$ cat config.mk
export PLATFORM = ihp-sg13g2
export DESIGN_NAME = kbd_evt_q
export DESIGN_NICKNAME = d
export VERILOG_FILES = /design/src/rtl/kbd_pkg.sv /design/src/rtl/kbd_evt_fifo.sv /design/src/rtl/kbd_evt_q.sv
export SDC_FILE = /design/constraint.sdc
export NUM_CORES = 1
export LEC_CHECK = 0
export BUFFER_PORTS_ARGS = -buffer_cell sg13g2_buf_2
export CORE_UTILIZATION = 55
export DETAILED_ROUTE_END_ITERATION = 6
export HOLD_SLACK_MARGIN = 0.03
export PLACE_DENSITY_LB_ADDON = 0.3
export SLEW_MARGIN = 20
export SYNTH_ARGS = -nofsm -noshare
export SYNTH_HDL_FRONTEND = slang
export SYNTH_SLANG_ARGS = --single-unit
$ cat constraint.sdc
create_clock -name clk -period 2.1 [get_ports clk]
set_clock_uncertainty 0.05 [all_clocks]
set_input_delay 0.42 -clock clk [delete_from_list [all_inputs] [get_ports clk]]
set_output_delay 0.42 -clock clk [all_outputs]
set_load 0.005 [all_outputs]
$ cat src/rtl/kbd_pkg.sv
// Shared types and byte constants for the PS/2 set-2 key event decoder.
package kbd_pkg;

    typedef struct packed {
        logic       ext;
        logic       brk;
        logic [7:0] code;
    } kbd_evt_t;

    typedef enum logic [2:0] {
        ST_IDLE,
        ST_EXT,
        ST_BRK,
        ST_EXT_BRK,
        ST_PAUSE
    } kbd_state_t;

    localparam logic [7:0] SC_E0 = 8'hE0;
    localparam logic [7:0] SC_E1 = 8'hE1;
    localparam logic [7:0] SC_F0 = 8'hF0;
    localparam logic [7:0] SC_AA = 8'hAA;
    localparam logic [7:0] SC_FA = 8'hFA;
    localparam logic [7:0] SC_EE = 8'hEE;
    localparam logic [7:0] SC_FE = 8'hFE;
    localparam logic [7:0] SC_00 = 8'h00;
    localparam logic [7:0] SC_FF = 8'hFF;

    localparam logic [2:0] PAUSE_SKIP = 3'd7;

    // Keyboard status/ack bytes carry no key information.
    function automatic logic is_status(input logic [7:0] b);
        return (b == SC_AA) || (b == SC_FA) || (b == SC_EE) || (b == SC_FE);
    endfunction

endpackage

$ cat src/rtl/kbd_evt_fifo.sv
// Synchronous first-word-fall-through FIFO with occupancy output.
// Pop while empty is ignored; a push while full is dropped unless a pop frees the slot the same cycle.
module kbd_evt_fifo #(
    parameter int W     = 10,
    parameter int DEPTH = 8
) (
    input  logic                       clk,
    input  logic                       rst_n,
    input  logic                       clr,
    input  logic                       push_vld,
    input  logic [W-1:0]               push_dat,
    input  logic                       pop,
    output logic [W-1:0]               head_dat,
    output logic                       empty,
    output logic [$clog2(DEPTH):0]     level,
    output logic                       drop
);

    localparam int AW = $clog2(DEPTH);
    localparam int LW = AW + 1;

    logic [W-1:0]  mem_q [DEPTH];
    logic [AW-1:0] wr_q, wr_d, rd_q, rd_d;
    logic [LW-1:0] level_q, level_d;
    logic          full, pop_ok, push_ok;

    always_comb begin
        full    = (level_q == LW'(DEPTH));
        empty   = (level_q == '0);
        pop_ok  = pop && !empty;
        push_ok = push_vld && (!full || pop_ok);
        drop    = push_vld && full && !pop_ok;
        wr_d    = wr_q + AW'(push_ok);
        rd_d    = rd_q + AW'(pop_ok);
        level_d = level_q + LW'(push_ok) - LW'(pop_ok);
        if (clr) begin
            wr_d    = '0;
            rd_d    = '0;
            level_d = '0;
        end
    end

    always_ff @(posedge clk) begin
        if (!rst_n) begin
            wr_q    <= '0;
            rd_q    <= '0;
            level_q <= '0;
        end else begin
            wr_q    <= wr_d;
            rd_q    <= rd_d;
            level_q <= level_d;
        end
    end

    always_ff @(posedge clk) begin
        if (push_ok) mem_q[wr_q] <= push_dat;
    end

    assign head_dat = mem_q[rd_q];
    assign level    = level_q;

endmodule

$ cat src/rtl/kbd_evt_q.sv
// PS/2 set-2 byte stream to key-event queue: E0/F0/E1 collapse, timeout, repeat filter, FWFT output.
// Event visible two cycles after its final byte; consumer stalls via evt_ready, full FIFO drops and flags ovf.
module kbd_evt_q
    import kbd_pkg::*;
#(
    parameter int P_DEPTH       = 8,
    parameter int P_TIMEOUT     = 1_000_000,
    parameter bit P_DROP_REPEAT = 1'b1
) (
    input  logic                       clk,
    input  logic                       rst_n,
    input  logic [7:0]                 scode,
    input  logic                       scode_en,
    input  logic                       clr,
    output logic                       evt_valid,
    input  logic                       evt_ready,
    output logic [7:0]                 evt_code,
    output logic                       evt_ext,
    output logic                       evt_brk,
    output logic [$clog2(P_DEPTH):0]   evt_level,
    output logic                       ovf,
    output logic                       seq_abort,
    output logic                       line_err
);

    localparam int TW = $clog2(P_TIMEOUT);

    kbd_state_t    state_q, state_d;
    logic [2:0]    skip_q, skip_d;
    logic [TW-1:0] tmo_q, tmo_d;
    logic          abort_q, abort_d;
    logic          line_err_q, line_err_d;
    logic          ovf_q, ovf_d;
    logic          push_vld_q, push_vld_d;
    kbd_evt_t      push_dat_q, push_dat_d;
    logic          emit, pause_evt, drop_rep, fifo_drop, fifo_empty;
    kbd_evt_t      emit_dat, head;

    always_comb begin
        state_d    = state_q;
        skip_d     = skip_q;
        tmo_d      = '0;
        abort_d    = 1'b0;
        line_err_d = line_err_q;
        emit       = 1'b0;
        pause_evt  = 1'b0;
        emit_dat   = '{ext: 1'b0, brk: 1'b0, code: scode};
        if (scode_en) begin
            case (state_q)
                ST_IDLE: begin
                    if (scode == SC_E0)      state_d = ST_EXT;
                    else if (scode == SC_F0) state_d = ST_BRK;
                    else if (scode == SC_E1) begin
                        state_d = ST_PAUSE;
                        skip_d  = PAUSE_SKIP;
                    end
                    else if (scode == SC_00 || scode == SC_FF) line_err_d = 1'b1;
                    else if (!is_status(scode))                emit       = 1'b1;
                end
                ST_EXT: begin
                    state_d = ST_IDLE;
                    if (scode == SC_F0) state_d = ST_EXT_BRK;
                    else if (scode != SC_E0 && scode != SC_E1) begin
                        emit     = 1'b1;
                        emit_dat = '{ext: 1'b1, brk: 1'b0, code: scode};
                    end
                end
                ST_BRK: begin
                    state_d  = ST_IDLE;
                    emit     = 1'b1;
                    emit_dat = '{ext: 1'b0, brk: 1'b1, code: scode};
                end
                ST_EXT_BRK: begin
                    state_d  = ST_IDLE;
                    emit     = 1'b1;
                    emit_dat = '{ext: 1'b1, brk: 1'b1, code: scode};
                end
                ST_PAUSE: begin
                    skip_d = skip_q - 3'd1;
                    if (skip_q == 3'd1) begin
                        state_d   = ST_IDLE;
                        emit      = 1'b1;
                        pause_evt = 1'b1;
                        emit_dat  = '{ext: 1'b1, brk: 1'b0, code: SC_E1};
                    end
                end
                default: state_d = ST_IDLE;
            endcase
        end else if (state_q != ST_IDLE) begin
            // A byte in the deadline cycle takes the branch above, so it always wins over the abort.
            if (tmo_q == TW'(P_TIMEOUT - 1)) begin
                state_d = ST_IDLE;
                abort_d = 1'b1;
            end else begin
                tmo_d = tmo_q + TW'(1);
            end
        end
        push_vld_d = emit && !drop_rep;
        push_dat_d = emit_dat;
        ovf_d      = ovf_q | fifo_drop;
        if (clr) begin
            state_d    = ST_IDLE;
            skip_d     = '0;
            tmo_d      = '0;
            abort_d    = 1'b0;
            line_err_d = 1'b0;
            ovf_d      = 1'b0;
            push_vld_d = 1'b0;
            push_dat_d = '0;
        end
    end

    always_ff @(posedge clk) begin
        if (!rst_n) begin
            state_q    <= ST_IDLE;
            skip_q     <= '0;
            tmo_q      <= '0;
            abort_q    <= 1'b0;
            line_err_q <= 1'b0;
            ovf_q      <= 1'b0;
            push_vld_q <= 1'b0;
            push_dat_q <= '0;
        end else begin
            state_q    <= state_d;
            skip_q     <= skip_d;
            tmo_q      <= tmo_d;
            abort_q    <= abort_d;
            line_err_q <= line_err_d;
            ovf_q      <= ovf_d;
            push_vld_q <= push_vld_d;
            push_dat_q <= push_dat_d;
        end
    end

    if (P_DROP_REPEAT) begin : g_filt
        logic       held_q, held_d, hext_q, hext_d, match;
        logic [7:0] hcode_q, hcode_d;

        always_comb begin
            held_d   = held_q;
            hcode_d  = hcode_q;
            hext_d   = hext_q;
            drop_rep = 1'b0;
            match    = held_q && (hcode_q == emit_dat.code) && (hext_q == emit_dat.ext);
            if (emit && !pause_evt) begin
                if (!emit_dat.brk) begin
                    if (match) drop_rep = 1'b1;
                    else begin
                        held_d  = 1'b1;
                        hcode_d = emit_dat.code;
                        hext_d  = emit_dat.ext;
                    end
                end else if (match) begin
                    held_d = 1'b0;
                end
            end
            if (clr) begin
                held_d  = 1'b0;
                hcode_d = '0;
                hext_d  = 1'b0;
            end
        end

        always_ff @(posedge clk) begin
            if (!rst_n) begin
                held_q  <= 1'b0;
                hcode_q <= '0;
                hext_q  <= 1'b0;
            end else begin
                held_q  <= held_d;
                hcode_q <= hcode_d;
                hext_q  <= hext_d;
            end
        end
    end else begin : g_nofilt
        assign drop_rep = 1'b0;
    end

    kbd_evt_fifo #(
        .W     ($bits(kbd_evt_t)),
        .DEPTH (P_DEPTH)
    ) u_fifo (
        .clk      (clk),
        .rst_n    (rst_n),
        .clr      (clr),
        .push_vld (push_vld_q),
        .push_dat (push_dat_q),
        .pop      (evt_ready),
        .head_dat (head),
        .empty    (fifo_empty),
        .level    (evt_level),
        .drop     (fifo_drop)
    );

    // Head fields read as zero while empty so flush/reset values are deterministic.
    assign evt_valid = !fifo_empty;
    assign evt_code  = evt_valid ? head.code : 8'h00;
    assign evt_ext   = evt_valid & head.ext;
    assign evt_brk   = evt_valid & head.brk;
    assign ovf       = ovf_q;
    assign seq_abort = abort_q;
    assign line_err  = line_err_q;

endmodule

==> results of run 1 <==
## path summary, 6_finish.rpt
path | start | endpoint | slack, ns
max | u_fifo.rd_q[2]$_SDFF_PP0_ | evt_code[3] | 0.20
min | scode[1] | push_dat_q[1]$_SDFF_PP0_ | 0.21
max reg2reg | u_fifo.level[1]$_SDFF_PP0_ | u_fifo.mem_q[7][3]$_DFFE_PP_ | 0.41
min reg2reg | ovf$_SDFF_PP0_ | ovf$_SDFF_PP0_ | 0.24
## flip-flops by register name, summed over array words and instances, names as in the netlist, 3 cells and up
signal and count:
u_fifo.mem_q 80, tmo_q 20, push_dat_q 10, g_filt.hcode_q 8, u_fifo.level 4, skip_q 3, state_q 3, u_fifo.rd_q 3
u_fifo.wr_q 3
## layer usage
| layer | routed length (µm) | GRT usage (%) | vias to the layer above |
|---|---|---|---|
| Metal1 | - | - | 2496 |
| Metal2 | 10510 | 19.69 | 2100 |
| Metal3 | 8301 | 12.44 | 96 |
| Metal4 | 494 | 0.1937 | 0 |
| Metal5 | 0 | 0 | - |
## placed cells by master (no fill, tap or decap), types with 18 or more instances in the layout
master / count
buf_2: 35
tiehi: 140
dfrbpq_1: 139
xnor2_1: 18
a21oi_1: 29
nand2_1: 30
inv_1: 34
mux2_1: 90
nand2b_1: 19
buf_8: 34
o21ai_1: 19
nor2_1: 49
and2_1: 20
buf_1: 30
mux4_1: 20
## final cells by class
cell class,count,area (µm²)
inverters,22,119.8
flip-flops and latches,140,6860
repair buffers,67,573.4
clock inverters,12,65.32
clock buffers,49,1504
tie cells,140,1016
multi-input cells,392,5138
fillers,980,6942
## metrics by stage
| step | hold slack, ns | instances | setup slack, ns | util, % |
|---|---|---|---|---|
| CTS | 0.1954 | 822 | 0.02784 | 68.72 |
| finish | 0.2144 | 822 | 0.2027 | 68.76 |
| global route | 0.2042 | 822 | 0.08656 | 68.76 |
| floorplan | 0.2193 | 740 | 0.5274 | - |
| detailed placement | 0.2287 | 761 | 0.2266 | 61.65 |
| global placement | 0.2243 | 761 | 0.3196 | 61.65 |
## power by group through the flow
stage	clock [W]	combinational (W)	sequential, W
6_report	0.00324	0.000150	0.00368
5_1_grt	0.00341	0.000169	0.00368
4_1_cts	0.00327	0.000145	0.00368
3_5_place_dp	0	0.000144	0.00371
3_3_place_gp	0	0.000140	0.00371
2_1_floorplan	0	0.000128	0.00370
## cell families after synthesis
family,Yosys count,share of synthesized area [%]
other cells,1,0.05767
simple gates,192,13.57
mux,111,19.19
xor+xnor,32,3.691
flops,140,54.50
compound gates,57,4.324
buf+inv,68,4.671
## what timing repair did
action | CTS | global route
gates resized for setup | 0 | 2
endpoints found under the setup margin | 0 | 10
setup buffers | 0 | 0
endpoints found under the hold margin | 0 | 0
## critical path, delay by kind of cell, from the launching register on
family | cells | cell delay, ns
DFF | 1 | 0.29
muxes | 1 | 0.31
and+or+nand+nor | 1 | 0.06
AOI/OAI and AO/OA | 1 | 0.07
buffers and inverters | 2 | 0.32
==> summary.md, run 1 <==
| Metric | Value |
|---|---|
| Sequential power share | 52.1% |
| CTS Root Cell | buf_8 |
| Total gr overflow | 0 |
| Failing checks | max-fanout violations |
| DR DRC count | 0 |
| Synthesized area | 12,580 µm² |
| Layout area overhead | 21.40% |
| Final ANT Viol Nets | 0 |
| Antenna violations before repair | 0 |
| Post-Synthesis Cells | between 600 and 700 |
| NetSw | 0.001071 W |
| RSZ-0062 raised after global routing | no |
| Clock period minus worst slack | 1.897 ns |
| Prevailing post-synth register cell | dfrbpq_1 |
| Switching share of power | between 15 and 20% |
| DIE AREA | 34,690 µm² |
| Slowest stage cell on the critical path | mux4_1 |
| Top cells by area, synth | dfrbpq_1 54%, mux2_1 13%, mux4_1 6.1% |
| Clock Tree Buf Depth | 3 |
| Worst VDD drop | 8.574 mV |
| Max Cap Violations | 0 |
| Vias | around 4,700 |
| Worst Max-Slew Pin Slew | ~0.28 ns |
| Area after DPL | between 10,000 and 15,000 µm² |
| Logic pwr share | under 10% |
| Clk sinks | 140 |
| Post-synthesis sequential area ratio | 54.50% |
| GRT Resource Usage Total | under 10% |
| Pleak | ~540 nW |
| Vias in the first global route | around 5,000 |
| Die height | ~190 µm |
| Area of the core | 22,220 µm² |
| Placer Congestion | 0.5009 |
| Final Hold Fails | 0 |
| CTS tree | done |
| Most frequent cell after synthesis | dfrbpq_1 |
| Syn Area/Cell | 20.94 µm² |
| Peak fanout along the critical path | 8 |
| HPWL after DPL | roughly 14,000 µm |
| Die width | ~190 µm |
| Clk slew on worst S/H paths | 0.02 ns |
| Crit end category | output port |
| I/O pins | 31 |
| Crit path largest cell delay | 0.31 ns |
| Post-cts hold buffer count | 0 |
| Initial core utilization | a little under three fifths |
| Synthesized flop and latch total | 140 |
| First drt pass iteration count | 4 |
| First-pass GRT wire length | 31,860 µm |
| Largest net degree at the start of global routing | 17 |
| Hold Path Class | in -> reg |
| Count of final setup violators | 0 |
| Worst Hold Depth | 2 |
| FMAX | between 0.5 and 0.6 GHz |
| Final period utilization | between 90 and 100% |
| Share of layout cells above drive strength 1 | 11.56% |
| Clk pwr share | approximately 46% |
| Violation count after the first detailed-route iteration | between 200 and 300 |
| Via density | approximately 5.7 |
| Worst r2r path cells | 8 |
| Crit Path Class | reg -> out |
| Total Wirelength | around 19,000 µm |
| Required @ worst endpoint | 1.63 ns |
| Antenna cells | 0 |
| Post-DR wirelength/cell | 23.49 µm |
| Setup TNS | 0 ns |
| PortBufs | 30 |
| Cell taking the most area after synthesis | dfrbpq_1 |
| Outcome | complete, but fails checks |
| CTS HTree Levels | 5 |
| Yosys top cell area share | 54.50% |
| Clock latency at the later pin of the worst-skew pair | ~0.38 ns |
| Critical Path Start Type | register |
| Power Dens Cells | ~460 nW/µm² |
| Number of buffers created by CTS | slightly below 50 |
| Cell Int Power | ~0.0060 W |
| Unique cell type count in the Yosys netlist | 35 |
| Arrival time at the worst endpoint | 1.43 ns |
| Slew margin rel. | 88.96% |
| Max-fanout violation count | 1 |
| # Taps | 0 |
| Post-route design area | around 15,000 µm² |
| Pins over their slew limit | 0 |
| Final net count | between 800 and 900 |
| Yosys warning count | 1 |
| Row count | 39 |
| Commonest cells in the netlist | 140 x dfrbpq_1, 90 x mux2_1, 49 x nor2_1, 35 x buf_1, 30 x nand2_1 |
| Pwr Total | approximately 0.0071 W |
| Critical-path cell list | buf_1 > mux4_1 > nand2_1 > a21oi_1 > buf_2 |
Power figures use the tool's default switching activity.
==> run 2, diff against run 1 <==
--- a/config.mk
+++ b/config.mk
@@ -9,7 +9,7 @@
 export CORE_UTILIZATION = 55
 export DETAILED_ROUTE_END_ITERATION = 6
 export HOLD_SLACK_MARGIN = 0.03
-export PLACE_DENSITY_LB_ADDON = 0.3
+export PLACE_DENSITY = 0.86
 export SLEW_MARGIN = 20
 export SYNTH_ARGS = -nofsm -noshare
 export SYNTH_HDL_FRONTEND = slang
==> summary.md, run 2 (same netlist as run 1, synthesis figures left out) <==
| Metric | Value |
|---|---|
| Outcome | complete, but fails checks |
| Failing checks | max-fanout violations |
| Max Cap Violations | 0 (unchanged) |
| Antenna cells | 0 (unchanged) |
| Worst Hold Depth | 2 (unchanged) |
| CTS HTree Levels | 5 (unchanged) |
| Clk slew on worst S/H paths | 0.02 ns (about the same) |
| Hold EP | push_dat_q[3]$_SDFF_PP0_ |
| Largest registers | u_fifo.mem_q: 80 flops, tmo_q: 20 flops, push_dat_q: 10 flops |
| Initial core utilization | 56.64% (unchanged) |
| CTS Root Cell | buf_8 |
| Pleak | 541.8 nW (+0.89%) |
| Arrival time at the worst endpoint | 1.51 ns (+0.08 ns) |
| Total gr overflow | 0 (unchanged) |
| Count of final setup violators | 0 (unchanged) |
| Setup Buffers After CTS | 0 (unchanged) |
| Hold Path Class | in -> reg |
| Crit end category | output port |
| CTS tree | done |
| Reg2reg setup slack | 0.30 ns (-0.11 ns) |
| Critical Path Start Type | register |
| Slowest stage cell on the critical path | dfrbpq_1 |
| Crit path largest cell delay | 0.44 ns (+0.13 ns) |
| Biggest register | u_fifo.mem_q |
| Grt peak-use layer | Metal2 |
| Power Dens Cells | 463.4 nW/µm² (+0.18%) |
| Final ANT Viol Nets | 0 (unchanged) |
| Final net count | 821 (-0.48%) |
| First-pass GRT wire length | 33,460 µm (+5.0%) |
| Area of the core | 22,220 µm² (unchanged) |
| Die width | 186.3 µm (unchanged) |
| Share of layout cells above drive strength 1 | 11.25% (-0.31 points) |
| Reg2reg start | u_fifo.level[0]$_SDFF_PP0_ |
| FMAX | 0.5051 GHz (-4.2%) |
| Largest net degree at the start of global routing | 17 (unchanged) |
| Antenna violations before repair | 0 (unchanged) |
| Violation count after the first detailed-route iteration | 352 (+36%) |
| Metal3 Track Usage GR | 11.98% (-0.47 points) |
| Placer Congestion | 0.4952 (-1.1%) |
| Final period utilization | 94.28% (+3.9 points) |
| Max-fanout violation count | 1 (unchanged) |
| Clock period minus worst slack | 1.980 ns (+0.08258 ns) |
| DIE AREA | 34,690 µm² (unchanged) |
| Required @ worst endpoint | 1.63 ns (about the same) |
| GR Util Metal2 | 23.15% (+3.5 points) |
| Place WS | 0.1950 ns (-0.03165 ns) |
| Most frequent cells in the layout | 140 x dfrbpq_1, 140 x tiehi, 90 x mux2_1 |
| Post-DR wirelength/cell | 25.35 µm (+8.0%) |
| Clock Tree Buf Depth | 3 (unchanged) |
| RSZ-0062 raised after global routing | no |
| Slew margin rel. | 83.56% (-5.4 points) |
| Hold_sp | scode[3] |
| HPWL after DPL | 14,710 µm (+3.5%) |
| Critical-path cell list | buf_8 > mux4_1 > nand2_1 > a21oi_1 > buf_2 |
| Vias | 4,786 (+2.0%) |
| I/O pins | 31 (unchanged) |
| Pins over their slew limit | 0 (unchanged) |
| Setup TNS | 0 ns (unchanged) |
| Row count | 39 (unchanged) |
| PortBufs | 30 (unchanged) |
| Layout area overhead | 21.19% |
| Number of buffers created by CTS | 49 (unchanged) |
| Min setup slack post-route | 0.1201 ns (-0.08258 ns) |
| Worst VDD drop | 7.475 mV (-13%) |
| Peak fanout along the critical path | 8 (unchanged) |
| GRT Resource Usage Total | 8.482% (+0.59 points) |
| DR DRC count | 0 (unchanged) |
| First drt pass iteration count | 4 (unchanged) |
| Final Hold Fails | 0 (unchanged) |
| Worst Max-Slew Pin Slew | 0.4123 ns (+0.1356 ns) |
| # Taps | 0 (unchanged) |
| Crit Path Class | reg -> out |
| Global Route Metal4 Usage | 0% (-0.19 points) |
| Total Wirelength | 20,740 µm (+7.4%) |
| Max reg flops | 80 (unchanged) |
| Clk sinks | 140 (unchanged) |
| Vias in the first global route | 4,970 (-1.8%) |
| Worst r2r path cells | 8 (unchanged) |
| Die height | 186.3 µm (unchanged) |
| Fillers | 963 (-1.7%) |
| Reg-to-reg endpoint | u_fifo.mem_q[3][1]$_DFFE_PP_ |
| Clock latency at the later pin of the worst-skew pair | 0.37 ns (about the same) |
| Via density | 5.851 (+2.5%) |
run 2: routing by layer:
metal	wire length (µm)	share of wire [%]
Metal4	465	2.2
Metal3	8321	40
Metal2	11950	58
Metal5	0	0
run 2: what timing repair did:
action | CTS | global route
resized for setup | 0 | 1
endpoints found under the setup margin | 0 | 9
hold buffers | 0 | 0
run 2: critical path: cells and delay by family (launching register included):
| kind | cells | cell delay, ns |
|---|---|---|
| and+or+nand+nor | 1 | 0.05 |
| buffers and inverters | 2 | 0.32 |
| muxes | 1 | 0.24 |
| AOI/OAI and AO/OA | 1 | 0.10 |
| DFF | 1 | 0.44 |
run 2: final cells by class:
cell class              instances  area [µm²]  area share, %
multi-input cells             392        5138          33.69
repair buffers                 63       549.8          3.605
inverters                      22       119.8         0.7852
clock inverters                12       65.32         0.4283
flip-flops and latches        140        6858          44.97
clock buffers                  49        1504          9.862
tie cells                     140        1016          6.662
run 2: power by group:
part	total [W]	internal (W)	switching, W
sequential	0.00368	0.00366	0.0000218
clock	0.00323	0.00227	0.000959
combinational	0.000154	0.0000633	0.0000908
total	0.00707	0.00600	0.00107
run 2: through the flow:
stage,total power (W),cells,instance area (µm²),util (%),hold WS (ns)
6_report,0.007068,818,15250,68.64,0.2165
5_1_grt,0.007257,818,15250,68.64,0.2152
4_1_cts,0.007082,818,15240,68.61,0.2076
2_1_floorplan,0.003824,740,13590,-,0.2193
3_5_place_dp,0.003856,757,13680,61.55,0.2408
3_3_place_gp,0.003849,757,13680,61.55,0.2244
run 2: worst max-delay path by stage:
| stage | from | depth (start not counted) | end | slack, ns |
|---|---|---|---|---|
| 3_5_place_dp | evt_ready | 8 | u_fifo.mem_q[3][1]$_DFFE_PP_ | 0.19 |
| 5_1_grt | u_fifo.rd_q[2]$_SDFF_PP0_ | 5 | evt_code[6] | 0.03 |
| 4_1_cts | u_fifo.level[0]$_SDFF_PP0_ | 5 | evt_brk | 0.06 |
| 2_1_floorplan | scode[2] | 9 | g_filt.hcode_q[0]$_SDFFE_PP0P_ | 0.53 |
| 3_3_place_gp | evt_ready | 8 | u_fifo.mem_q[3][1]$_DFFE_PP_ | 0.31 |
| 6_report | u_fifo.rd_q[2]$_SDFF_PP0_ | 5 | evt_code[6] | 0.12 |
